===== src/rtl/debug_host_ctrl.sv =====
// Debug-unit UART initiator: downloads a program from ROM, issues mode/step commands and captures the state-dump frame.
// Optional rx inter-byte watchdog enabled with `define DEBUG_HOST_RX_TIMEOUT_EN.
module debug_host_ctrl #(
    parameter int len                = 32,
    parameter int cant_instrucciones = 64,
    parameter int cant_regs          = 32,
    parameter int cant_mem_datos     = 16,
    parameter int hdr_words          = 6,
    parameter int LEN_DATA           = 8,
    parameter int TIMEOUT_CYCLES     = 1000000
) (
    input  logic                                  clk,
    input  logic                                  reset,
    output logic [$clog2(cant_instrucciones)-1:0] prog_addr,
    input  logic [len-1:0]                        prog_data,
    input  logic                                  load_req,
    input  logic                                  cmd_valid,
    input  logic [7:0]                            cmd_code,
    output logic                                  cmd_ready,
    output logic                                  tx_start,
    output logic [LEN_DATA-1:0]                   uart_data_out,
    input  logic                                  tx_done,
    input  logic                                  rx_done,
    input  logic [LEN_DATA-1:0]                   uart_data_in,
    output logic                                  dump_we,
    output logic [7:0]                            dump_addr,
    output logic [len-1:0]                        dump_data,
    output logic                                  frame_done,
    output logic                                  busy,
    output logic                                  prog_overflow,
    output logic                                  rx_timeout
);
    localparam int AW          = $clog2(cant_instrucciones);
    localparam int FRAME_WORDS = hdr_words + cant_regs + cant_mem_datos;
    localparam logic [7:0]    LAST_WORD = 8'(FRAME_WORDS - 1);
    localparam logic [AW-1:0] LAST_ADDR = AW'(cant_instrucciones - 1);

    typedef enum logic [2:0] {
        IDLE, SEND_START, FETCH, SEND_WORD, WAIT_CMD, SEND_CMD, RX_DUMP
    } state_t;

    state_t              state_reg;
    logic [1:0]          tx_phase_reg;
    logic [1:0]          byte_cnt_reg;
    logic [7:0]          word_cnt_reg;
    logic [len-1:0]      word_reg;
    logic [len-1:0]      asm_reg;
    logic [7:0]          cmd_reg;
    logic                fetch_wait_reg;
    logic                frame_end_reg;
    logic [LEN_DATA-1:0] tx_byte;
    logic                tx_fin;
    logic                timeout_hit;
    logic                send_state;

`ifdef DEBUG_HOST_RX_TIMEOUT_EN
    localparam int TW = $clog2(TIMEOUT_CYCLES + 1);
    logic [TW-1:0] wdog_reg;
    logic          rx_timeout_reg;

    // Counts idle cycles since the last received byte while a frame is being captured.
    assign timeout_hit = (state_reg == RX_DUMP) && !frame_end_reg && !rx_done &&
                         (wdog_reg == TW'(TIMEOUT_CYCLES - 1));

    always_ff @(posedge clk or negedge reset) begin
        if (!reset) begin
            wdog_reg       <= '0;
            rx_timeout_reg <= 1'b0;
        end else begin
            if (state_reg != RX_DUMP || rx_done || timeout_hit)
                wdog_reg <= '0;
            else
                wdog_reg <= wdog_reg + 1'b1;
            if (timeout_hit)
                rx_timeout_reg <= 1'b1;
        end
    end
    assign rx_timeout = rx_timeout_reg;
`else
    assign timeout_hit = 1'b0;
    assign rx_timeout  = 1'b0;
`endif

    assign cmd_ready  = (state_reg == WAIT_CMD);
    assign busy       = (state_reg != IDLE) && (state_reg != WAIT_CMD);
    assign send_state = (state_reg == SEND_START) || (state_reg == SEND_WORD) ||
                        (state_reg == SEND_CMD);
    // tx_done only counts while our own request is up.
    assign tx_fin     = send_state && (tx_phase_reg == 2'd2) && tx_start && tx_done;

    always_comb begin
        tx_byte = LEN_DATA'(1);
        case (state_reg)
            SEND_WORD: tx_byte = word_reg[{byte_cnt_reg, 3'b000} +: LEN_DATA];
            SEND_CMD:  tx_byte = LEN_DATA'(cmd_reg);
            default:   ;
        endcase
    end

    always_ff @(posedge clk or negedge reset) begin
        if (!reset) begin
            state_reg      <= IDLE;
            tx_phase_reg   <= 2'd0;
            byte_cnt_reg   <= 2'd0;
            word_cnt_reg   <= 8'd0;
            word_reg       <= '0;
            asm_reg        <= '0;
            cmd_reg        <= 8'd0;
            fetch_wait_reg <= 1'b0;
            frame_end_reg  <= 1'b0;
            prog_addr      <= '0;
            tx_start       <= 1'b0;
            uart_data_out  <= '0;
            dump_we        <= 1'b0;
            dump_addr      <= 8'd0;
            dump_data      <= '0;
            frame_done     <= 1'b0;
            prog_overflow  <= 1'b0;
        end else begin
            dump_we    <= 1'b0;
            frame_done <= 1'b0;

            // Byte handshake: present data, raise tx_start a cycle later, drop it on tx_done.
            if (send_state) begin
                case (tx_phase_reg)
                    2'd0: begin
                        uart_data_out <= tx_byte;
                        tx_phase_reg  <= 2'd1;
                    end
                    2'd1: begin
                        tx_start     <= 1'b1;
                        tx_phase_reg <= 2'd2;
                    end
                    default: begin
                        if (tx_fin) begin
                            tx_start     <= 1'b0;
                            tx_phase_reg <= 2'd0;
                        end
                    end
                endcase
            end

            case (state_reg)
                IDLE: begin
                    if (load_req) begin
                        prog_addr    <= '0;
                        tx_phase_reg <= 2'd0;
                        state_reg    <= SEND_START;
                    end
                end
                SEND_START: begin
                    if (tx_fin) begin
                        fetch_wait_reg <= 1'b0;
                        state_reg      <= FETCH;
                    end
                end
                FETCH: begin
                    // ROM output is registered: give it one full cycle on the new address.
                    if (!fetch_wait_reg) begin
                        fetch_wait_reg <= 1'b1;
                    end else begin
                        word_reg     <= prog_data;
                        byte_cnt_reg <= 2'd0;
                        state_reg    <= SEND_WORD;
                    end
                end
                SEND_WORD: begin
                    if (tx_fin) begin
                        if (byte_cnt_reg == 2'd3) begin
                            byte_cnt_reg <= 2'd0;
                            if (word_reg[len-1 -: 6] == 6'b111111) begin
                                state_reg <= WAIT_CMD;
                            end else if (prog_addr == LAST_ADDR) begin
                                prog_overflow <= 1'b1;
                                state_reg     <= WAIT_CMD;
                            end else begin
                                prog_addr      <= prog_addr + 1'b1;
                                fetch_wait_reg <= 1'b0;
                                state_reg      <= FETCH;
                            end
                        end else begin
                            byte_cnt_reg <= byte_cnt_reg + 2'd1;
                        end
                    end
                end
                WAIT_CMD: begin
                    if (cmd_valid && (cmd_code inside {8'h02, 8'h03, 8'h05, 8'h06})) begin
                        cmd_reg      <= cmd_code;
                        tx_phase_reg <= 2'd0;
                        state_reg    <= SEND_CMD;
                    end
                end
                SEND_CMD: begin
                    if (tx_fin) begin
                        case (cmd_reg)
                            8'h02, 8'h06: begin
                                byte_cnt_reg  <= 2'd0;
                                word_cnt_reg  <= 8'd0;
                                asm_reg       <= '0;
                                frame_end_reg <= 1'b0;
                                state_reg     <= RX_DUMP;
                            end
                            8'h03:   state_reg <= WAIT_CMD;
                            default: state_reg <= IDLE;
                        endcase
                    end
                end
                RX_DUMP: begin
                    if (frame_end_reg || timeout_hit) begin
                        frame_done    <= frame_end_reg;
                        frame_end_reg <= 1'b0;
                        word_cnt_reg  <= 8'd0;
                        byte_cnt_reg  <= 2'd0;
                        asm_reg       <= '0;
                        state_reg     <= WAIT_CMD;
                    end else if (rx_done) begin
                        if (byte_cnt_reg == 2'd3) begin
                            dump_we      <= 1'b1;
                            dump_addr    <= word_cnt_reg;
                            dump_data    <= {uart_data_in, asm_reg[len-LEN_DATA-1:0]};
                            word_cnt_reg <= word_cnt_reg + 8'd1;
                            byte_cnt_reg <= 2'd0;
                            asm_reg      <= '0;
                            if (word_cnt_reg == LAST_WORD)
                                frame_end_reg <= 1'b1;
                        end else begin
                            asm_reg[{byte_cnt_reg, 3'b000} +: LEN_DATA] <= uart_data_in;
                            byte_cnt_reg <= byte_cnt_reg + 2'd1;
                        end
                    end
                end
                default: state_reg <= IDLE;
            endcase
        end
    end
endmodule

===== config.mk =====
export PLATFORM = ihp-sg13g2
export DESIGN_NAME = debug_host_ctrl
export DESIGN_NICKNAME = d
export VERILOG_FILES = /design/src/rtl/debug_host_ctrl.sv
export SDC_FILE = /design/constraint.sdc
export NUM_CORES = 1
export LEC_CHECK = 0
export BUFFER_PORTS_ARGS = -buffer_cell sg13g2_buf_4
export CORE_MARGIN = 20
export CORE_UTILIZATION = 45
export DETAILED_ROUTE_END_ITERATION = 8
export MAX_ROUTING_LAYER = Metal4
export PLACE_DENSITY = 0.64
export SYNTH_ARGS = -nofsm -noshare
export SYNTH_HDL_FRONTEND = slang
export SYNTH_SLANG_ARGS = --single-unit

===== constraint.sdc =====
create_clock -name clk -period 1.3 [get_ports clk]
set_input_delay 0.26 -clock clk [delete_from_list [all_inputs] [get_ports clk]]
set_output_delay 0.26 -clock clk [all_outputs]
set_load 0.05 [all_outputs]

==> impl_metrics.json, run 1 <==
{
  "status": "finished, violations left",
  "violations": "max-fanout violations",
  "numCtsBuffers": 49,
  "antenna_found_initial": 0,
  "fp.coreArea_um2": 24600,
  "synth_most_common_cell": "dfrbpq_1",
  "intPower_w": 0.0111,
  "r2r_end": "byte_cnt_reg[0]",
  "totalNegativeSetupSlack_ns": 0,
  "crit_type": "reg2out",
  "critPathLaunchType": "register",
  "seqPwrFrac_pct": 49.5,
  "path_max_fanout": 8,
  "yosysUniqueCellTypes": 36,
  "ir_worst_vdd_mv": 17.2,
  "wirelength_um": 22500,
  "cts.root.buffer_cell": "buf_8",
  "dp_cells": 720,
  "synth_area_leader_cell": "dfrbpq_1",
  "synthTopCellsByArea": "dfrbpq_1 (59%), mux2_1 (12%), o21ai_1 (4.6%), nand2_1 (3.0%), mux4_1 (2.7%)",
  "holdCritStartpoint": "cmd_code[1]",
  "yosysSeqAreaShare_pct": 59.5,
  "required_ns": 1.04,
  "fmax_ghz": 0.801,
  "ant_nets": 0,
  "grt_max_degree": 17,
  "worstRegToRegCells": 6,
  "die_w_um": 200,
  "p_sw_w": 0.00270,
  "power.share.clock_pct": 37.5,
  "syn_nets": 602,
  "dr.pass1.iters": 4,
  "power_density_nw_per_um2": 914,
  "wl_per_cell_um": 28.9,
  "clk_pin_slew_ns": 0.03,
  "num_vias": 4726,
  "drive_gt1_share_pct": 26.5,
  "synthFlopType": "dfrbpq_1",
  "fin_cells": 780,
  "ys_seq_elements": 139,
  "placed_area_um2": 13500,
  "htreeDepth": 5,
  "n_fill_cell": 1205,
  "p_sw_share_pct": 19.5,
  "maxCapViolCount": 0,
  "grt-ovfl-total": 0,
  "period_needed_ns": 1.25,
  "syn_area_per_cell_um2": 20.9,
  "reg2reg_slack_ns": 0.07,
  "fin_skew_ns": 0.00703,
  "yosysWarnings": 1,
  "drt-initial-drc-count": 236,
  "gp_congestion": 0.683,
  "slew-limit-headroom_pct": 87.3,
  "cp-end-kind": "primary output",
  "nNetsFinal": 825,
  "fin_ws_ns": 0.0512,
  "die_h_um": 200,
  "fanout_violations": 1,
  "grt_usage_pct": 10.7,
  "whs_path_depth": 3,
  "vias_per_cell": 6.06,
  "dieArea_um2": 39800,
  "tightest_slew_ns": 0.318,
  "antenna_cells": 0,
  "synth_cells": 548,
  "finalCritPeriodShare_pct": 96.1,
  "cts_sinks": 139,
  "syn-cell-area_um2": 11400,
  "holdPathEnd": "cmd_reg[1]",
  "syn_to_final_growth_pct": 32.3,
  "clock_path_buffers": 3,
  "rsz0062_at_grt": "false",
  "drc": 0,
  "fin_area_um2": 15100,
  "power.leakage_nw": 722,
  "hold_viol_final": 0,
  "wl_metal4_um": 389,
  "fp-row-count": 41,
  "place_ws_ns": 0.0443,
  "io_buffer_count": 113,
  "wl_metal2_um": 12500,
  "arrival_ns": 0.99,
  "netlist.area_leader.share_pct": 59.5,
  "metal3_wirelength_um": 9620,
  "grt_pass1_vias": 5018,
  "initial_core_util_pct": 46.5,
  "hp-class": "in2reg",
  "clk-insertion-delay-late_ns": 0.37,
  "ios": 115,
  "final_max_slew_viol_count": 0,
  "cts_tree": "built",
  "hpwl_um": 17300,
  "power_frac_comb_pct": 13.0,
  "synth_common_cells": "dfrbpq_1 (139), mux2_1 (75), o21ai_1 (58)",
  "rr_startpoint": "cmd_reg[3]",
  "n_tap_cell": 0,
  "grt_pass1_wl_um": 35000,
  "finalSetupViolCount": 0
}
## per-layer routing
layer	GRT usage [%]	share of wire [%]	up-vias
Metal1	-	-	2496
Metal2	20.0	56	2159
Metal3	11.8	43	71
Metal4	0	1.7	0
Metal5	-	0	-
## power by group through the flow
stage / Clock [W] / Combinational (W) / Sequential (W)
6_report: 0.00519 / 0.00180 / 0.00686
5_1_grt: 0.00544 / 0.00194 / 0.00692
4_1_cts: 0.00523 / 0.00180 / 0.00687
3_5_place_dp: 0 / 0.00178 / 0.00691
3_3_place_gp: 0 / 0.00175 / 0.00690
2_1_floorplan: 0 / 0.00104 / 0.00698
## metrics by stage
step | total power, W | hold WS [ns] | util [%]
after floorplan | 0.00802 | 0.266 | -
after global placement | 0.00865 | 0.282 | 54.9
after detailed placement | 0.00869 | 0.288 | 54.9
after CTS | 0.0139 | 0.0448 | 61.3
after global routing | 0.0143 | 0.0383 | 61.5
final | 0.0138 | 0.0649 | 61.5
## cells in the final DEF (no fill, tap or decap), drive strengths merged, types with 3 or more instances in the layout
cell type / Yosys / routed
nor4: 11 / 11
a21oi: 29 / 29
nand2b: 11 / 11
nor2b: 9 / 9
o21ai: 58 / 58
nand3: 7 / 7
nor2: 28 / 28
a22oi: 11 / 11
mux4: 8 / 8
and4: 4 / 4
nand2: 49 / 49
nor3: 7 / 7
and2: 8 / 8
inv: 40 / 51
mux2: 75 / 75
or3: 3 / 3
a21o: 5 / 5
nand3b: 7 / 7
buf: 29 / 250
dfrbpq: 139 / 139
## critical path, cell delays in order, from the launching register on
cell and delay (ns):
dfrbpq_1 0.19, buf_4 0.10, nor2_2 0.10, and2_2 0.14, buf_8 0.09
## cell families (layout without fill, tap and decap cells)
family,after synthesis,count (layout),share of synthesized area (%)
buf+inv,69,301,4.79
other cells,1,1,0.0634
simple gates,150,150,12.2
mux,83,83,14.5
xor+xnor,1,1,0.127
compound gates,105,105,8.79
flops,139,139,59.5
## repair_timing
item	in CTS	in global routing
setup endpoints to repair	1	29
resized for setup	5	8
pin swaps	0	3
setup buffers	0	1
hold endpoints to repair	0	0
hold buffers	0	0
## area by class of cell
cell class,instances,area (um2),share of cell area (%)
flip-flops and latches,139,6810,45.0
repair buffers,201,2450,16.2
clock buffers,49,1500,9.93
clock inverters,11,59.9,0.395
multi-input cells,339,4090,27.0
tie cells,1,7.26,0.0479
inverters,40,218,1.44
## worst max-delay path by stage
stage	to	start	slack, ns
after floorplan	prog_addr[3]	prog_addr[0]	0.09
after global placement	cmd_reg[5]	cmd_code[6]	0.05
after detailed placement	cmd_reg[3]	cmd_code[6]	0.04
after CTS	cmd_ready	state_reg[2]	0.03
after global routing	cmd_ready	state_reg[0]	0.001
final	cmd_ready	state_reg[0]	0.05
(Power assumes the default switching activity.)
==> inputs of run 2 (changes only) <==
Settings changed: CORE_ASPECT_RATIO from default to 0.75, PLACE_DENSITY 0.64 to 0.7.
Clock period 1.3 ns to 1.1 ns, I/O delays scaled along.
==> impl_metrics.json, run 2 (synthesis gave the netlist of run 1 again) <==
{
  "period_needed_ns": 1.22,
  "final_max_slew_viol_count": 0,
  "fmax_ghz": 0.823,
  "antenna_found_initial": 0,
  "clock_path_buffers": 3,
  "die_h_um": 178,
  "drc": 0,
  "htreeDepth": 5,
  "grt-ovfl-total": 0,
  "fanout_violations": 1,
  "die_w_um": 224,
  "slew-limit-headroom_pct": 90.9,
  "holdWs_ns": 0.0374,
  "clk-insertion-delay-late_ns": 0.37,
  "r2r_end": "prog_addr[4]",
  "fp.coreArea_um2": 24300,
  "finalCritPeriodShare_pct": 110,
  "ios": 115,
  "grt_max_degree": 17,
  "fin_ws_ns": -0.115,
  "nNetsFinal": 889,
  "drive_gt1_share_pct": 38.8,
  "arrival_ns": 1.45,
  "dieArea_um2": 39900,
  "grt_usage_pct": 11.6,
  "layout_common_cells": "dfrbpq_1 (124), buf_4 (117), buf_1 (76)",
  "layout_commonest_cell": "dfrbpq_1",
  "wl_per_cell_um": 30.2,
  "ant_nets": 0,
  "wirelength_um": 25500,
  "syn_to_final_growth_pct": 46.9,
  "whs_path_depth": 3,
  "clk_pin_slew_ns": 0.03,
  "required_ns": 1.34,
  "cp-end-kind": "register",
  "cts_sinks": 139,
  "critPathLaunchType": "register",
  "maxCapViolCount": 0,
  "fp-row-count": 35,
  "num_vias": 5160,
  "grt_pass1_vias": 5477,
  "cts.root.buffer_cell": "buf_8",
  "crit_type": "reg2reg",
  "cts_tree": "built",
  "worstRegToRegCells": 8,
  "holdPathEnd": "asm_reg[21]",
  "drt-initial-drc-count": 246,
  "numCtsBuffers": 49,
  "final_util_pct": 69.1,
  "io_buffer_count": 113,
  "gp_congestion": 0.653,
  "violations": "max-fanout violations, negative setup slack",
  "path_max_fanout": 6,
  "power_density_nw_per_um2": 1010,
  "hpwl_um": 18300,
  "totalPowerFinal_w": 0.0170,
  "power.leakage_nw": 656,
  "reg2reg_slack_ns": -0.12,
  "dr.pass1.iters": 4,
  "fin_skew_ns": 0.00718,
  "n_fill_cell": 1005,
  "grt_pass1_wl_um": 38600,
  "ir_worst_vdd_mv": 18.4,
  "hold_viol_final": 0,
  "antenna_cells": 0,
  "hp-class": "in2reg",
  "fin_area_um2": 16800,
  "placed_area_um2": 14000,
  "rr_startpoint": "state_reg[1]",
  "holdCritStartpoint": "uart_data_in[5]",
  "status": "finished, violations left",
  "rsz0062_at_grt": "true",
  "vias_per_cell": 6.11,
  "initial_core_util_pct": 47.1,
  "finalSetupViolCount": 115,
  "tightest_slew_ns": 0.228,
  "n_tap_cell": 0
}
-- run 2: metal layers --
metal	vias to the layer above	GRT usage (%)	wire (um)
Metal5	-	-	0
Metal4	0	0.192	678
Metal3	122	12.7	10700
Metal2	2409	21.5	14100
Metal1	2629	-	-
-- run 2: worst max path at each step --
stage,start,to,slack (ns)
2_1_floorplan,state_reg[2],asm_reg[10],0.004
3_3_place_gp,cmd_code[6],cmd_reg[0],-0.06
3_5_place_dp,state_reg[0],byte_cnt_reg[1],-0.11
4_1_cts,state_reg[1],cmd_ready,-0.09
5_1_grt,state_reg[1],prog_addr[4],-0.19
6_report,state_reg[1],prog_addr[4],-0.12
-- run 2: worst max-delay path, cell delays in order (launching register included) --
cell and delay [ns]:
dfrbpq_2 0.21, buf_8 0.09, buf_16 0.07, nand3b_1 0.13, buf_2 0.12, nor4_2 0.17
buf_1 0.15, nand2_1 0.06, o21ai_1 0.08
-- run 2: where the power goes --
group          switching (W)  internal, W  total (W)
clock                0.00183      0.00434    0.00617
sequential          0.000347      0.00778    0.00813
combinational        0.00131      0.00143    0.00275
-- run 2: what timing repair did --
item | 4_1_cts | 5_1_grt
setup buffers | 26 | 13
pin swaps | 22 | 38
hold buffers | 0 | 0
endpoints found under the setup margin | 107 | 135
hold endpoints to repair | 0 | 0
resized for setup | 45 | 87
-- run 2: final cells by class --
cell class	count	area, um2	share of cell area [%]
inverters	40	221	1.32
multi-input cells	339	4350	25.9
repair buffers	265	3830	22.8
tie cells	1	7.26	0.0432
clock buffers	50	1510	8.99
clock inverters	11	59.9	0.356
flip-flops and latches	139	6840	40.7
-- run 2: per-stage QoR --
stage          std cells  setup TNS [ns]  setup slack, ns
2_1_floorplan        548               0          0.00444
3_3_place_gp         748           -1.78          -0.0623
3_5_place_dp         748           -6.01           -0.112
4_1_cts              835           -2.37          -0.0877
5_1_grt              845          -14.00           -0.193
6_report             845           -6.95           -0.115
==> inputs of run 3 (changes only) <==
Settings changed: PLACE_DENSITY 0.7 to 0.68.
Clock period 1.1 ns to 1.3 ns, I/O delays scaled along.
==> impl_metrics.json, run 3 (synthesis gave the netlist of run 1 again) <==
{
  "dp_cells": 705,
  "final_max_slew_viol_count": 0,
  "crit_slowest_cell": "dfrbpq_1",
  "wl_per_cell_um": 30.1,
  "placed_area_um2": 13500,
  "io_buffer_count": 113,
  "fmax_ghz": 0.820,
  "cp_slowest_stage_delay_ns": 0.20,
  "cp_num_buf_inv": 2,
  "hpwl_um": 17600,
  "dieArea_um2": 39900,
  "num_vias": 4717,
  "finalSetupViolCount": 0,
  "violations": "max-fanout violations",
  "crit_type": "reg2reg",
  "cts_sinks": 139,
  "fin_area_um2": 15200,
  "path_max_fanout": 8,
  "grt_pass1_wl_um": 36300,
  "path_cells": "nand3b_1, nor4_2, a22oi_1, buf_4, buf_1, o21ai_1, o21ai_1",
  "fp.coreArea_um2": 24300,
  "power.leakage_nw": 705,
  "grt_max_degree": 17,
  "layout_commonest_cell": "dfrbpq_1",
  "ir_worst_vdd_mv": 16.3,
  "drc": 0,
  "vias_per_cell": 6.12,
  "cts_tree": "built",
  "multiInputGateArea_um2": 4090,
  "clock_path_buffers": 3,
  "initial_core_util_pct": 47.1,
  "grt-ovfl-total": 0,
  "power_density_nw_per_um2": 915,
  "clk-insertion-delay-late_ns": 0.37,
  "ff_latch_area_um2": 6810,
  "fp-row-count": 35,
  "syn_to_final_growth_pct": 32.5,
  "cp-end-kind": "register",
  "nNetsFinal": 816,
  "status": "finished, violations left",
  "totalPowerFinal_w": 0.0139,
  "fin_cells": 771,
  "place_ws_ns": 0.0122,
  "wirelength_um": 23200,
  "antenna_cells": 0,
  "slew-limit-headroom_pct": 89.0,
  "gp_congestion": 0.639,
  "fin_skew_ns": 0.0147,
  "arrival_ns": 1.46,
  "tightest_slew_ns": 0.276,
  "ant_nets": 0,
  "drive_gt1_share_pct": 27.9,
  "die_h_um": 178,
  "finalCritPeriodShare_pct": 93.8,
  "antenna_found_initial": 0,
  "numCtsBuffers": 49,
  "maxCapViolCount": 0,
  "dr.pass1.iters": 4,
  "final_util_pct": 62.4,
  "period_needed_ns": 1.22,
  "n_fill_cell": 1187,
  "hold_viol_final": 0,
  "critPathLaunchType": "register",
  "die_w_um": 224,
  "cts.root.buffer_cell": "buf_8",
  "cp_top_family": "simple AND/OR/NAND/NOR gates",
  "drt-initial-drc-count": 233,
  "grt_usage_pct": 11.0,
  "layout_common_cells": "dfrbpq_1 (137), buf_4 (115), mux2_1 (75)",
  "fin_ws_ns": 0.0811,
  "crit_top_cell": "o21ai_1",
  "required_ns": 1.55,
  "htreeDepth": 5,
  "n_tap_cell": 0,
  "clk_pin_slew_ns": 0.03,
  "grt_pass1_vias": 5155,
  "hp-class": "in2reg",
  "fanout_violations": 1,
  "ios": 115
}
run 3: power by group:
| group | switching (W) | internal [W] |
|---|---|---|
| Combinational | 0.000912 | 0.000919 |
| Sequential | 0.000285 | 0.00657 |
| Clock | 0.00154 | 0.00367 |
run 3: area by class of cell:
class                           instances  area share (%)
Tie cell                                1          0.0478
Clock inverter                         11           0.395
Multi-Input combinational cell        339            27.0
Inverter                               40            1.44
Timing Repair Buffer                  192            16.3
Sequential cell                       139            44.9
Clock buffer                           49            9.92
run 3: path summary, 6_finish.rpt:
path	start	endpoint	slack [ns]	depth (start not counted)
worst max-delay path	state_reg[2]	word_cnt_reg[2]	0.08	7
worst min-delay path	uart_data_in[2]	asm_reg[2]	0.06	3
worst max register to register	state_reg[2]	word_cnt_reg[2]	0.08	7
worst min register to register	cmd_reg[4]	cmd_reg[4]	0.29	1
max in group asynchronous	reset	tx_phase_reg[1]	0.77	3
min in group asynchronous	reset	dump_data[20]	0.21	2
run 3: metrics by stage:
stage | hold WS [ns] | setup TNS, ns
after floorplan | 0.266 | 0
after global placement | 0.282 | 0
after detailed placement | 0.284 | 0
after CTS | 0.0447 | -0.00784
after global routing | 0.0286 | -0.0272
final | 0.0641 | 0
run 3: timing repair:
action	in CTS	in global routing
resized for setup	9	6
hold buffers	0	0
setup buffers	0	7
setup endpoints to repair	1	69
pin swaps	0	3
run 3: worst min-delay path: stages:
cell and delay [ns]:
buf_4 0.07, nand2_1 0.03, o21ai_1 0.04
run 3: routing by layer:
layer	track usage, %	wire length, um
Metal4	0	303
Metal3	12.4	10100
Metal5	-	0
Metal2	20.3	12800
